<file path="src/rtl/wb_arb_pkg.sv">
// Shared definitions for the Wishbone round-robin arbiter: state encoding, CTI codes, default watchdog width.
// The ABORT state exists only when WB_RR_ARBITER_WDOG_EN is defined.
package wb_arb_pkg;

  localparam int WB_TMO_W_DEF = 8;

  localparam logic [2:0] CTI_CLASSIC = 3'b000;
  localparam logic [2:0] CTI_INCR    = 3'b010;
  localparam logic [2:0] CTI_EOB     = 3'b111;

`ifdef WB_RR_ARBITER_WDOG_EN
  typedef enum logic [1:0] {
    ST_IDLE  = 2'd0,
    ST_BUSY  = 2'd1,
    ST_ABORT = 2'd2
  } arb_state_e;
`else
  typedef enum logic [1:0] {
    ST_IDLE = 2'd0,
    ST_BUSY = 2'd1
  } arb_state_e;
`endif

endpackage

</file>
<file path="src/rtl/wb_rr_pick.sv">
// Round-robin search: first requester after cur_owner, wrapping, with cur_owner itself considered last.
module wb_rr_pick
  import wb_arb_pkg::*;
#(
  parameter int N  = 4,
  parameter int OW = $clog2(N)
) (
  input  logic [N-1:0]  req,
  input  logic [OW-1:0] cur_owner,
  output logic [OW-1:0] next_owner,
  output logic          any_req
);

  logic found_s;

  // Priority scan starting one past the current owner.
  always_comb begin
    next_owner = cur_owner;
    found_s    = 1'b0;
    any_req    = |req;
    for (int i = 1; i <= N; i++) begin
      if (!found_s && req[(int'(cur_owner) + i) % N]) begin
        next_owner = OW'((int'(cur_owner) + i) % N);
        found_s    = 1'b1;
      end else begin
        found_s = found_s;
      end
    end
  end

endmodule

</file>
<file path="src/rtl/wb_rr_arbiter.sv">
// Wishbone N-master round-robin arbiter: registered owner, zero-latency bus and response muxing.
// Define WB_RR_ARBITER_WDOG_EN to add the stalled-transfer watchdog with ABORT state.
module wb_rr_arbiter
  import wb_arb_pkg::*;
#(
  parameter int NMASTERS = 4,
  parameter int AW       = 32,
  parameter int DW       = 32,
  parameter int TMO_W    = WB_TMO_W_DEF
) (
  input  logic                        wb_clk_i,
  input  logic                        wb_rst_i,
  input  logic [NMASTERS*AW-1:0]      wbm_adr_i,
  input  logic [NMASTERS*DW-1:0]      wbm_dat_i,
  input  logic [NMASTERS*DW/8-1:0]    wbm_sel_i,
  input  logic [NMASTERS*3-1:0]       wbm_cti_i,
  input  logic [NMASTERS*2-1:0]       wbm_bte_i,
  input  logic [NMASTERS-1:0]         wbm_cyc_i,
  input  logic [NMASTERS-1:0]         wbm_stb_i,
  input  logic [NMASTERS-1:0]         wbm_we_i,
  output logic [DW-1:0]               wbm_dat_o,
  output logic [NMASTERS-1:0]         wbm_ack_o,
  output logic [NMASTERS-1:0]         wbm_err_o,
  output logic [AW-1:0]               wbs_adr_o,
  output logic [DW-1:0]               wbs_dat_o,
  output logic [DW/8-1:0]             wbs_sel_o,
  output logic [2:0]                  wbs_cti_o,
  output logic [1:0]                  wbs_bte_o,
  output logic                        wbs_cyc_o,
  output logic                        wbs_stb_o,
  output logic                        wbs_we_o,
  input  logic [DW-1:0]               wbs_dat_i,
  input  logic                        wbs_ack_i,
  input  logic                        wbs_err_i,
  output logic [$clog2(NMASTERS)-1:0] owner_o
);

  localparam int OW = $clog2(NMASTERS);
  localparam int SW = DW / 8;

  logic [OW-1:0] owner_r;
  logic [OW-1:0] pick_next_s;
  logic          pick_any_s;
  arb_state_e    state_r;
  arb_state_e    state_s;
  logic          rst_hold_r;
  logic          gate_s;
  logic          abort_s;
  logic          own_cyc_s;
  logic          own_stb_s;
  logic          drive_s;
  logic          term_ok_s;
  logic          wdog_fire_s;

  wb_rr_pick #(.N(NMASTERS), .OW(OW)) u_pick (
    .req        (wbm_cyc_i),
    .cur_owner  (owner_r),
    .next_owner (pick_next_s),
    .any_req    (pick_any_s)
  );

  assign own_cyc_s = wbm_cyc_i[owner_r];
  assign own_stb_s = wbm_stb_i[owner_r];
  // Bus stays quiet while reset is held and for the first cycle after it.
  assign gate_s    = wb_rst_i | rst_hold_r;
  assign drive_s   = own_cyc_s & ~gate_s & ~abort_s;
  assign term_ok_s = ~gate_s & ~abort_s;

  assign wbs_adr_o = wbm_adr_i[int'(owner_r)*AW +: AW];
  assign wbs_dat_o = wbm_dat_i[int'(owner_r)*DW +: DW];
  assign wbs_sel_o = wbm_sel_i[int'(owner_r)*SW +: SW];
  assign wbs_cti_o = wbm_cti_i[int'(owner_r)*3 +: 3];
  assign wbs_bte_o = wbm_bte_i[int'(owner_r)*2 +: 2];
  assign wbs_we_o  = wbm_we_i[owner_r];
  assign wbs_cyc_o = drive_s;
  assign wbs_stb_o = drive_s & own_stb_s;
  assign wbm_dat_o = wbs_dat_i;
  assign owner_o   = owner_r;

  // Route slave termination to the owner only.
  always_comb begin
    wbm_ack_o          = '0;
    wbm_err_o          = '0;
    wbm_ack_o[owner_r] = wbs_ack_i & term_ok_s;
    wbm_err_o[owner_r] = (wbs_err_i & term_ok_s) | wdog_fire_s;
  end

`ifdef WB_RR_ARBITER_WDOG_EN
  logic [TMO_W-1:0] wdog_cnt_r;
  logic             wdog_run_s;

  assign abort_s     = (state_r == ST_ABORT);
  assign wdog_run_s  = own_cyc_s & own_stb_s & term_ok_s & ~wbs_ack_i & ~wbs_err_i;
  assign wdog_fire_s = wdog_run_s & (wdog_cnt_r == {TMO_W{1'b1}});

  // Stall counter; a run cannot span an owner change since it requires the owner's cyc.
  always_ff @(posedge wb_clk_i) begin
    if (wb_rst_i) begin
      wdog_cnt_r <= '0;
    end else if (wdog_run_s && !wdog_fire_s) begin
      wdog_cnt_r <= wdog_cnt_r + TMO_W'(1);
    end else begin
      wdog_cnt_r <= '0;
    end
  end
`else
  logic [TMO_W-1:0] wdog_unused_s;

  assign wdog_unused_s = '0;
  assign abort_s       = 1'b0;
  assign wdog_fire_s   = 1'b0;
`endif

  // Owner, state and post-reset hold registers.
  always_ff @(posedge wb_clk_i) begin
    if (wb_rst_i) begin
      owner_r    <= '0;
      state_r    <= ST_IDLE;
      rst_hold_r <= 1'b1;
    end else begin
      rst_hold_r <= 1'b0;
      state_r    <= state_s;
      if (!own_cyc_s && pick_any_s) begin
        owner_r <= pick_next_s;
      end else begin
        owner_r <= owner_r;
      end
    end
  end

  // Next-state logic; leaving BUSY/ABORT coincides with the owner dropping cyc.
  always_comb begin
    state_s = state_r;
    case (state_r)
      ST_IDLE: begin
        if (own_cyc_s) state_s = ST_BUSY;
        else           state_s = ST_IDLE;
      end
      ST_BUSY: begin
        if (!own_cyc_s)       state_s = ST_IDLE;
`ifdef WB_RR_ARBITER_WDOG_EN
        else if (wdog_fire_s) state_s = ST_ABORT;
`endif
        else                  state_s = ST_BUSY;
      end
`ifdef WB_RR_ARBITER_WDOG_EN
      ST_ABORT: begin
        if (!own_cyc_s) state_s = ST_IDLE;
        else            state_s = ST_ABORT;
      end
`endif
      default: state_s = ST_IDLE;
    endcase
  end

endmodule

</file>
<file path="config.mk">
export PLATFORM = asap7
export DESIGN_NAME = wb_rr_arbiter
export DESIGN_NICKNAME = d
export VERILOG_FILES = /design/src/rtl/wb_arb_pkg.sv /design/src/rtl/wb_rr_pick.sv /design/src/rtl/wb_rr_arbiter.sv
export SDC_FILE = /design/constraint.sdc
export NUM_CORES = 1
export LEC_CHECK = 0
export BUFFER_PORTS_ARGS = -buffer_cell BUFx2_ASAP7_75t_R
export CORE_AREA = 1 1 14.6 14.8
export CORNER = TC
export DETAILED_ROUTE_END_ITERATION = 8
export DIE_AREA = 0 0 15.6 15.8
export PLACE_DENSITY = 0.69
export SYNTH_ARGS = -nofsm -noshare
export SYNTH_HDL_FRONTEND = slang
export SYNTH_SLANG_ARGS = --single-unit
</file>
<file path="constraint.sdc">
# times in ps, capacitances in fF
create_clock -name wb_clk_i -period 230 [get_ports wb_clk_i]
set_input_delay 46 -clock wb_clk_i [delete_from_list [all_inputs] [get_ports wb_clk_i]]
set_output_delay 46 -clock wb_clk_i [all_outputs]
set_load 2 [all_outputs]
</file>
[Word-level counts from Yosys, hierarchy flattened]
Index checks and enable logic that the tools add are counted.
Storage, ports and cells
  bits in registers: 3
  latch bits: 0
  RAM bits: 0
  bits in read-only memories: 0
  bits of input ports: 340
  output and inout port bits: 118
  logic and storage cells: 74
  memories kept: 0
Cells by class
  add/sub/neg operators: 4
  multiply operators: 1
  div/mod/pow operators: 0
  magnitude comparators: 6
  equality and inequality tests: 0
  shifts and indexed selects: 5
  muxes and demuxes: 28
  bitwise operators: 12
  reduce and logical (&&, ||, !) cells: 16
Operator list (count)
  128-bit by 8-bit indexed part select with 32-bit output: 2
  3-bit by 4-bit less-than comparator with 1-bit output, second input constant: 4
  1-bit 2-to-1 mux: 16
  16-bit by 5-bit indexed part select with 4-bit output: 1
  1-bit binary-select mux with 2-bit select: 7
  12-bit by 5-bit indexed part select with 3-bit output: 1
  4-bit bitwise AND: 2
  2-bit 2-to-1 mux: 4
  2-bit OR reduction: 4
  8-bit by 4-bit indexed part select with 2-bit output: 1
  1-bit logical AND: 5
  2-bit by 1-bit adder with 2-bit output, second input constant: 2
  2-bit adder, second input constant: 2
  1-bit bitwise AND: 4
  1-bit bitwise AND, first input constant: 4
  1-bit logical NOT: 4
  2-bit by 2-bit multiplier with 4-bit output, second input constant: 1
  4-bit nonzero test: 1
  4-bit OR reduction: 1
  2-bit by 3-bit less-than comparator with 1-bit output, second input constant: 1
  1-bit demux with 2-bit select: 1
  2-bit by 1-bit greater-or-equal comparator with 1-bit output, second input constant: 1
  2-bit AND reduction: 1
  1-bit NOT: 1
  1-bit bitwise OR: 1

[Depth between registers and ports, before layout]
Gate-level depths: netlist of run 1.
  depth in word-level cells: 17
  gate-level depth with buffers: 7
  depth with buffers taken out: 5

[Modules after synthesis]
From an unflattened synthesis of run 1, not the netlist that was laid out.
Unflattened totals
  cell total of the unflattened synthesis: 583
  area total of the unflattened synthesis: 52.575 sq um
Modules (own cells, without submodules)
  wb_rr_arbiter: instances 1, cells an instance 567, area an instance 51.059 sq um, sequential area each 0.875 sq um
  wb_rr_pick: instances 1, cells an instance 16, area an instance 1.516 sq um, sequential area each 0.000 sq um

[Worst setup path after synthesis of run 1]
Ideal clock, no wire load.
  kind: register to output
  start point: register owner_r[1] (netlist: owner_o[1])
  end point: output port wbs_stb_o
  data arrival time: 222.7 ps
  required time: 184.0 ps
  slack: -38.7 ps
  cell stages (with the launch flop): 7
  buffers on the path: 1
  cell sequence: DFFHQNx1 -> BUFx6f -> OR2x2 -> OA211x2 -> AO21x1 -> AND2x4 -> OA211x2
On the way
  longest elaborated chain between the ends: 4
  elaborated cells on any way between the ends: 6
  those cells by class: mux (4); bitwise (2)
Ends and longest elaborated chain
  start: declaration: line wb_rr_arbiter.sv:41  | logic [OW-1:0] owner_r;
  start signal: assignment: line wb_rr_arbiter.sv:124  | owner_r <= pick_next_s;
  start signal: assignment: line wb_rr_arbiter.sv:126  | owner_r <= owner_r;
  1-bit binary-select mux with 2-bit select: line wb_rr_arbiter.sv:62  | assign own_cyc_s = wbm_cyc_i[owner_r];
  1-bit 2-to-1 mux (not written as such): line wb_rr_arbiter.sv:62
  1-bit bitwise AND: line wb_rr_arbiter.sv:66  | assign drive_s = own_cyc_s & ~gate_s & ~abort_s;
  named net wbs_cyc_o: line wb_rr_arbiter.sv:29  | output logic wbs_cyc_o,
  1-bit bitwise AND: line wb_rr_arbiter.sv:76  | assign wbs_stb_o = drive_s & own_stb_s;
  end: declaration: line wb_rr_arbiter.sv:30  | output logic wbs_stb_o,
The timed path passes the listed nets, and every way through them passes these cells. The select of a mux whose other input is x is not followed.

[Final worst setup path of run 1]
  start point: register owner_r[1] (netlist: owner_o[1])
  end point: output port wbs_cti_o[0]
On the way
  longest elaborated chain between the ends: 2
Ends and longest elaborated chain
  2-bit by 2-bit multiplier with 4-bit output: line wb_rr_arbiter.sv:72  | assign wbs_cti_o = wbm_cti_i[int'(owner_r)*3 +: 3];
  12-bit by 5-bit indexed part select with 3-bit output: line wb_rr_arbiter.sv:72
  end: declaration: line wb_rr_arbiter.sv:27  | output logic [2:0] wbs_cti_o,
Every way passes these cells.

==> flow_summary_export.csv, run 1 <==
group,metric,value,unit
synthesis,netlist_top_cells_area,"AO21x1 (26%), AND2x2 (26%), OA21x2 (15%)",
critical_path,endpoint_kind,"output pin",
pwr,cellLeakagePower,89.9,nW
place,place.gp.congestion,0.592,
hold_path,hold_end,"rst_hold_r",
timing,relSlewSlack,80.1,%
timing,post-route-min-period,345,ps
hold_path,min_from,"wb_rst_i",
routing,drt_iter0_markers,59,
clock_network,cts-root-buf,"BUFx4",
run,cap_violations,0,
synthesis,ys_types,20,
pwr,vdd_drop_max,0.00306,V
synthesis,ys_seq_area_share,1.69,%
run_status,violations,"setup timing",
routing,vias,6591,
clock_network,cts_tree,"done",
place,placed_area,82.3,µm²
critical_path,reg2reg_slack,-24,ps
place,pre_cts_ws,-66.2,ps
timing,holdWs,25.0,ps
die,die_h,15.8,µm
timing,skew,0.0310,ps
global_routing,track_usage,9.83,%
die,rows,50,
critical_path,crit_required,184,ps
clock_network,cts_buffers,3,
routing,drt_wl_total,2200,µm
timing,hold_violations,0,
cells_and_area,drive_gt1_share,80.6,%
critical_path,critPathKind,"reg2out",
timing,slew_violations,0,
critical_path,cp.arrival,299,ps
synthesis,netlist.area_leader.share,25.8,%
critical_path,startpoint_type,"register",
place,dp.cells,1034,
timing,grt_setup_unrepaired,"yes",
synthesis,yosysWarnings,1,
place,post-dp-hpwl,1780,µm
routing,wire_per_inst,2.09,µm
critical_path,ff2ff_path_depth,6,
timing,finalSetupViolCount,87,
routing,drc_errors,0,
critical_path,r2r_start,"owner_o[1]",
clock_network,clk_pin_slew,10,ps
cells_and_area,fin_nets,1294,
timing,tns,-8630,ps
synthesis,synth_top_cell_by_area,"AO21x1",
synthesis,syn_area_per_cell,0.0888,µm²
hold_path,hold_depth,2,
hold_path,hold_path_class,"in2reg",
global_routing,grt_pass1_wl,3160,µm
critical_path,cp_max_fo,37,
place,portBuffers,393,
timing,fin_ws,-115,ps
die,start_util,28.3,%
clock_network,cts.sinks,3,
pwr,powerDensity,12600,nW/µm²
cells_and_area,post-route-util,48.1,%
synthesis,synth_nets,924,
synthesis,netlist_instances,584,
synthesis,synth_area,51.8,µm²
cells_and_area,n_antenna_cell,0,
die,die_x,15.6,µm
die,num_io_pins,458,
die,die-area,246,µm²
routing,first_pass_iters,3,
die,coreArea,183,µm²
clock_network,cts_hold_buf,0,
timing,fin_crit_sh,150,%
timing,fmax,2900,MHz
cells_and_area,design_area,88.0,µm²
global_routing,grt_start_max_net_pins,67,
routing,vias_per_cell,6.26,
cells_and_area,fin_cells,1053,
synthesis,yosys_register_bits,3,
run_status,outcome,"finished, violations left",
critical_path,regToRegEndpoint,"owner_o[0]",
routing,drtAntennaViolNets,0,
global_routing,grt_pass1_vias,6463,
timing,tightest_slew,63.8,ps
global_routing,grt_overflow,0,
clock_network,cts_max_level,1,
clock_network,insertion_delay,44,ps
pwr,total_power,1.10,mW
clock_network,clockBufferDepth,2,
cells_and_area,area_growth,69.7,%
[power by group]
group          internal [mW]  switching (mW)
registers             0.0197         0.00388
clock network         0.0273         0.00861
logic                  0.646           0.399
[cells in the mapped netlist (all sizes together)]
cell    number
DFFHQN       3
NOR2         7
AOI21        1
AND3         3
AO221        1
OA21        75
AND4         9
AO21       153
OR3          2
AO32         1
INV          6
OR4          4
AND2       153
OA211        3
OR2         77
BUF         86
[registers in the layout (all words and copies together) (netlist names)]
register    cells
owner_o         2
rst_hold_r      1
[placed cells by master, fill, tap and decap left out, drive strengths merged]
master,count
DFFHQN,3
AND4,9
AND2,153
OR4,4
AO221,1
INV,7
OA21,75
AO32,1
OR2,77
NOR2,7
OA211,3
AND3,3
AO21,153
BUF,454
OR3,2
AOI21,1
[how the worst max path moves through the flow]
stage                     from  slack (ps)            end
finish              owner_o[1]        -115   wbs_cti_o[0]
global route        owner_o[1]        -118      wbs_stb_o
CTS                 owner_o[1]        -113      wbs_stb_o
detailed placement  owner_o[1]         -66  wbs_adr_o[20]
global placement    owner_o[1]         -64  wbs_dat_o[28]
floorplan           owner_o[1]         -36      wbs_stb_o
[per-layer routing]
metal | track usage, % | routed length (µm) | up-vias
M1 | - | - | 2669
M2 | 20.0 | 674 | 3046
M5 | 6.14 | 273 | 30
M7 | 0 | 0 | -
M3 | 16.7 | 861 | 577
M4 | 5.60 | 368 | 269
M6 | 0.844 | 18 | 0
[what timing repair did]
| item | 4_1_cts | 5_1_grt |
|---|---|---|
| pin swaps | 1 | 2 |
| setup endpoints to repair | 87 | 87 |
| resized for setup | 68 | 36 |
| setup buffers | 4 | 5 |
| cloned | 4 | 4 |
[kinds of logic (layout without fill, tap and decap cells)]
logic type | count (synthesis) | count (layout) | share of synthesized area (%)
flops | 3 | 3 | 1.69
buf+inv | 92 | 461 | 12.8
compound gates | 234 | 234 | 42.0
simple gates | 255 | 255 | 43.5
[layout make-up]
class                      count  area, µm²
timing repair inverter         1     0.0583
timing repair buffer         450       38.7
clock buffer                   4      0.379
fill                        1045       95.0
sequential                     3      0.919
tap                          100       2.92
inverter                       6      0.467
multi-input combinational    489       44.6
[worst max-delay path, stage by stage (launching register included)]
cell,delay [ps]
DFFHQNx3,84
BUFx6f,31
INVx8,10
BUFx10,25
AO21x1,26
OR2x2,19
OA21x2,20
BUFx2,21
(Power assumes the default switching activity.)
==> run 2: changes to the inputs <==
--- a/config.mk
+++ b/config.mk
@@ -5,12 +5,13 @@
 export SDC_FILE = /design/constraint.sdc
 export NUM_CORES = 1
 export LEC_CHECK = 0
+export ABC_AREA = 1
 export BUFFER_PORTS_ARGS = -buffer_cell BUFx2_ASAP7_75t_R
-export CORE_AREA = 1 1 14.6 14.8
+export CORE_AREA = 2 2 13.6 13.8
 export CORNER = TC
 export DETAILED_ROUTE_END_ITERATION = 8
 export DIE_AREA = 0 0 15.6 15.8
-export PLACE_DENSITY = 0.69
+export PLACE_DENSITY = 0.76
 export SYNTH_ARGS = -nofsm -noshare
 export SYNTH_HDL_FRONTEND = slang
 export SYNTH_SLANG_ARGS = --single-unit
==> run 2 against run 1 <==
Compared with the run above:
- the flow still finishes with violations (setup timing)
- power increased by 26%
- cell count decreased by 29%
- sequential power increased by 8.9%
- setup slack improved by 14 ps
- count of clock-buffer cells in the layout unchanged
- critical path type unchanged
- largest power group unchanged
==> flow_summary_export.csv, run 2 <==
group,metric,value,unit
cells_and_area,multi_input_area,27.5,µm²
global_routing,grt_start_max_net_pins,39,
place,placed_area,63.0,µm²
routing,drc_errors,0,
timing,tightest_slew,58.8,ps
synthesis,synth-async-reset-ratio,0,%
critical_path,startpoint_type,"register",
timing,tns,-7582,ps
routing,route.m4.wl,534,µm
synthesis,synth.most_common_cell,"AO22x1",
synthesis,yosysWarnings,1,
synthesis,syn_area_per_cell,0.117,µm²
place,pre_cts_ws,-46.5,ps
pwr,cellLeakagePower,56.6,nW
synthesis,ys_types,25,
critical_path,r2r_start,"owner_o[0]",
synthesis,netlist_instances,293,
routing,wire_per_inst,3.30,µm
die,die_x,15.6,µm
global_routing,track_usage,11.0,%
routing,wl_m2,616,µm
routing,dr_wl_m3,922,µm
timing,grt_setup_unrepaired,"yes",
clock_network,clk_pin_slew,10,ps
timing,relSlewSlack,81.6,%
die,rows,43,
hold_path,hold_end,"rst_hold_r",
clock_network,clockBufferDepth,2,
critical_path,cp_max_fo,38,
timing,hold_violations,0,
global_routing,grt_pass1_wl,3350,µm
cells_and_area,area_growth,93.3,%
clock_network,cts_tree,"done",
synthesis,synth_common_cells,"AO22x1 (76), AO221x1 (74), BUFx2 (53), NOR2x1 (18), NAND2x1 (11)",
die,num_io_pins,458,
run,cap_violations,0,
cells_and_area,nFillCells,634,
die,die-area,246,µm²
routing,vias,5592,
hold_path,hold_depth,1,
timing,fin_ws,-101,ps
cells_and_area,final_cell_mix,"BUFx2 (358), AO221x1 (74), AO22x1 (64)",
clock_network,cts-root-buf,"BUFx4",
timing,finalSetupViolCount,87,
clock_network,cts_buffers,3,
cells_and_area,design_area,66.4,µm²
critical_path,crit_required,184,ps
die,die_h,15.8,µm
routing,drt_iter0_markers,282,
pwr,vdd_drop_max,0.00573,V
place,portBuffers,393,
routing,drt_wl_total,2460,µm
timing,fmax,3020,MHz
synthesis,synth_top_cell_by_area,"AO221x1",
synthesis,synth_nets,633,
critical_path,endpoint_kind,"output pin",
routing,vias_per_cell,7.50,
cells_and_area,drive_gt1_share,70.9,%
clock_network,cts_hold_buf,0,
critical_path,ff2ff_path_depth,12,
synthesis,synth_area,34.4,µm²
die,coreArea,134,µm²
global_routing,grt_pass1_vias,5223,
timing,slew_violations,0,
synthesis,yosys_register_bits,3,
critical_path,critPathKind,"reg2out",
run_status,violations,"setup timing",
clock_network,insertion_delay,44,ps
cells_and_area,fin_nets,1001,
cells_and_area,post-route-util,49.7,%
cells_and_area,n_antenna_cell,0,
synthesis,synth_ff_type,"DFFHQNx1",
critical_path,reg2reg_slack,-52,ps
synthesis,netlist.area_leader.share,31.4,%
hold_path,hold_path_class,"in2reg",
routing,drtAntennaViolNets,0,
routing,first_pass_iters,4,
cells_and_area,register_area,0.875,µm²
pwr,powerDensity,21000,nW/µm²
cells_and_area,largest_reg_flops,2,
critical_path,cp.arrival,285,ps
timing,skew,0.0237,ps
clock_network,cts.sinks,3,
critical_path,regToRegEndpoint,"owner_o[0]",
timing,post-route-min-period,331,ps
die,start_util,25.7,%
clock_network,cts_max_level,1,
place,post-dp-hpwl,2140,µm
global_routing,grt_overflow,0,
synthesis,netlist_top_cells_area,"AO221x1 (31%), AO22x1 (29%), BUFx2 (11%)",
synthesis,ys_seq_area_share,2.55,%
timing,fin_crit_sh,144,%
hold_path,min_from,"wb_rst_i",
timing,holdWs,8.65,ps
run_status,outcome,"finished, violations left",
cells_and_area,final_common_cell,"BUFx2",
place,place.gp.congestion,0.649,
## run 2: cell count changes after synthesis, moves of 11 or more
| cell | previous run | this run |
|---|---|---|
| OA21x2 | 75 | 1 |
| AND2x2 | 152 | 3 |
| AO22x1 | 0 | 76 |
| AO21x1 | 153 | 1 |
| BUFx2 | 83 | 53 |
| OR2x2 | 77 | 0 |
| NOR2x1 | 7 | 18 |
| NAND2x1 | 0 | 11 |
| AO221x1 | 1 | 74 |
## run 2: layout make-up
cell class / instances / area share, %
Timing Repair Buffer: 430 / 51.6
Multi-Input combinational cell: 210 / 41.4
Tap cell: 86 / 3.78
Sequential cell: 3 / 1.32
Inverter: 13 / 1.32
Clock buffer: 4 / 0.571
## run 2: logic make-up after synthesis
| logic type | Yosys count | share of synthesized area (%) |
|---|---|---|
| flip-flops | 3 | 2.55 |
| AND/OR/NAND/NOR | 44 | 12.8 |
| XOR/XNOR | 2 | 0.976 |
| buffers and inverters | 80 | 18.6 |
| AO/OA/AOI/OAI | 164 | 65.1 |
## run 2: critical path, stage by stage, from the launching register on
cell,delay (ps)
DFFHQNx1,57
BUFx6f,30
INVx8,9
NOR2x2,15
BUFx12f,25
AO22x1,37
AO221x1,32
BUFx2,23
## run 2: timing repair
item	CTS	global route
endpoints found under the setup margin	87	87
pin swaps	2	12
cloned	0	0
setup buffers	2	7
resized for setup	39	41
## run 2: power breakdown
part	internal, mW	switching [mW]	total (mW)
clock network	0.0273	0.00833	0.0356
logic	0.701	0.635	1.34
registers	0.0231	0.00260	0.0257
## run 2: layer usage
metal | vias to the layer above | global-route usage (%) | share of wire, %
M7 | - | 0 | 0
M6 | 2 | 1.14 | 1.1
M5 | 28 | 8.17 | 15
M4 | 270 | 9.71 | 22
M3 | 763 | 18.9 | 37
M2 | 2605 | 17.6 | 25
M1 | 1924 | - | -
## run 2: worst max path at each step
| stage | cells past startpoint | startpoint | slack, ps | endpoint |
|---|---|---|---|---|
| final | 7 | owner_o[0] | -101 | wbs_adr_o[26] |
| after global routing | 6 | owner_o[0] | -104 | wbs_adr_o[26] |
| after CTS | 6 | owner_o[0] | -91 | wbs_dat_o[4] |
| after detailed placement | 7 | owner_o[0] | -46 | wbs_sel_o[3] |
| after global placement | 6 | owner_o[0] | -43 | wbs_dat_o[8] |
| after floorplan | 6 | owner_o[0] | -24 | wbs_adr_o[0] |
## run 2: metrics by stage
stage                     power (mW)  instances
after global routing            1.46        746
after floorplan                0.826        293
after CTS                       1.34        739
final                           1.40        746
after detailed placement        1.24        733
after global placement          1.23        733
==> run 3: changes to the inputs <==
--- a/config.mk
+++ b/config.mk
@@ -11,6 +11,7 @@
 export CORNER = TC
 export DETAILED_ROUTE_END_ITERATION = 8
 export DIE_AREA = 0 0 15.6 15.8
+export GPL_TIMING_DRIVEN = 0
 export PLACE_DENSITY = 0.76
 export SYNTH_ARGS = -nofsm -noshare
 export SYNTH_HDL_FRONTEND = slang
==> run 3 against run 2 <==
Compared with the run above:
- the flow still finishes with violations (setup timing)
- non-clock buffer count is 76 higher
- sequential share of layout area is 0.12 points lower
- flip-flop and latch count stayed put
- critical endpoint is now wbs_bte_o[1]
- largest power group unchanged
==> flow_summary_export.csv, run 3 (synthesis gave the netlist of run 2 again) <==
group,metric,value,unit
timing,relSlewSlack,85.0,%
global_routing,grt_pass1_wl,3800,µm
routing,drtAntennaViolNets,0,
routing,dr_wl_m3,1090,µm
routing,drt_iter0_markers,219,
timing,finalSetupViolCount,86,
routing,wire_per_inst,3.45,µm
critical_path,startpoint,"owner_o[0]",
global_routing,grt_overflow,0,
global_routing,track_usage,12.7,%
die,start_util,25.7,%
die,coreArea,134,µm²
hold_path,hold_path_class,"in2reg",
routing,first_pass_iters,4,
critical_path,cp_common_cell,"BUFx12f",
routing,wl_m2,730,µm
critical_path,critPathTopFamily,"buffers and inverters",
cells_and_area,post-route-util,54.7,%
cells_and_area,largest_reg_flops,2,
critical_path,cp.arrival,279,ps
place,post-dp-hpwl,2540,µm
place,dp.cells,804,
die,die-area,246,µm²
timing,grt_setup_unrepaired,"yes",
critical_path,crit_required,184,ps
critical_path,critPathKind,"reg2out",
critical_path,crit_slowest_cell,"DFFHQNx1",
run_status,violations,"setup timing",
critical_path,ff2ff_path_depth,10,
timing,skew,0.863,ps
critical_path,path_depth,7,
cells_and_area,fin_nets,1077,
cells_and_area,area_growth,113,%
place,place.gp.congestion,0.639,
routing,drt_wl_total,2840,µm
cells_and_area,final_cell_mix,"BUFx2 (387), BUFx3 (92), AO221x1 (74)",
clock_network,cts_tree,"done",
clock_network,insertion_delay,44,ps
die,die_h,15.8,µm
critical_path,crit_buf_inv,4,
critical_path,startpoint_type,"register",
critical_path,endpoint,"wbs_bte_o[1]",
timing,slew_violations,0,
place,portBuffers,425,
timing,hold_violations,0,
cells_and_area,n_antenna_cell,0,
timing,fin_ws,-94.6,ps
timing,post-route-min-period,325,ps
cells_and_area,drive_gt1_share,72.7,%
routing,vias_per_cell,7.28,
run,cap_violations,0,
die,num_io_pins,458,
critical_path,worst_path_largest_cell_delay,51,ps
die,die_x,15.6,µm
timing,tightest_slew,47.9,ps
run_status,outcome,"finished, violations left",
routing,vias,5983,
critical_path,cp_max_fo,10,
clock_network,cts_max_level,1,
global_routing,grt_start_max_net_pins,11,
die,rows,43,
global_routing,grt_pass1_vias,5609,
timing,fmax,3080,MHz
cells_and_area,fin_cells,822,
pwr,cellLeakagePower,65.3,nW
pwr,vdd_drop_max,0.00587,V
timing,fin_crit_sh,141,%
routing,drc_errors,0,
clock_network,clk_pin_slew,10,ps
critical_path,reg2reg_slack,-21,ps
clock_network,cts.sinks,3,
clock_network,cts_hold_buf,0,
timing,tns,-7252,ps
cells_and_area,final_common_cell,"BUFx2",
critical_path,crit_path_cell_trace,"BUFx12, BUFx12f, AND2x4, BUFx12f, AO22x1, AO221x1, BUFx3",
clock_network,cts-root-buf,"BUFx4",
critical_path,regToRegEndpoint,"owner_o[1]",
critical_path,endpoint_kind,"output pin",
pwr,powerDensity,21000,nW/µm²
routing,route.m4.wl,590,µm
clock_network,cts_buffers,3,
clock_network,clockBufferDepth,2,
cells_and_area,nFillCells,669,
critical_path,r2r_start,"owner_o[0]",
==> run 3: cell types whose count changed in the layout (fill, tap and decap cells not counted), sizes merged <==
cell	change
BUF	+76
==> run 3: metal layers <==
metal / GRT usage (%) / vias up
M1: - / 2076
M2: 21.5 / 2790
M3: 22.7 / 812
M4: 10.1 / 303
M5: 9.52 / 2
M6: 0 / 0
M7: 0 / -
==> run 3: cell type report <==
| type | count | area [µm²] | area share [%] |
|---|---|---|---|
| Inverter | 13 | 0.846 | 1.16 |
| Tap cell | 86 | 2.51 | 3.43 |
| Sequential cell | 3 | 0.875 | 1.20 |
| Timing Repair Buffer | 440 | 33.6 | 46.1 |
| Clock buffer | 4 | 0.379 | 0.519 |
| Multi-Input combinational cell | 210 | 27.2 | 37.2 |
| Buffer | 66 | 7.60 | 10.4 |
==> run 3: metrics by stage <==
step           cell area [µm²]  power (mW)  hold WS [ps]  worst slack (ps)
5_1_grt                   73.0        1.60          7.36              -105
3_3_place_gp              68.1        1.28          54.9             -67.8
3_5_place_dp              68.1        1.30          54.7             -66.8
4_1_cts                   72.2        1.51          7.29             -93.7
2_1_floorplan             34.6       0.826          35.4             -24.2
6_report                  73.0        1.54          7.46             -94.6
==> run 3: repair_timing <==
action,CTS,global route
pin swaps,0,7
setup buffers,11,4
hold endpoints to repair,0,0
cloned,0,0
resized for setup,125,23
endpoints found under the setup margin,85,87
==> run 3: power breakdown <==
part / switching [mW] / internal [mW]
registers: 0.00188 / 0.0230
clock network: 0.00864 / 0.0273
logic: 0.676 / 0.800
==> run 3: worst min-delay path by stage <==
stage,from,to,cells past startpoint
final,wb_rst_i,rst_hold_r,1
after detailed placement,wb_rst_i,rst_hold_r,1
after global routing,wb_rst_i,rst_hold_r,1
after CTS,wb_rst_i,rst_hold_r,1
after floorplan,wb_rst_i,rst_hold_r,0
after global placement,wb_rst_i,rst_hold_r,1
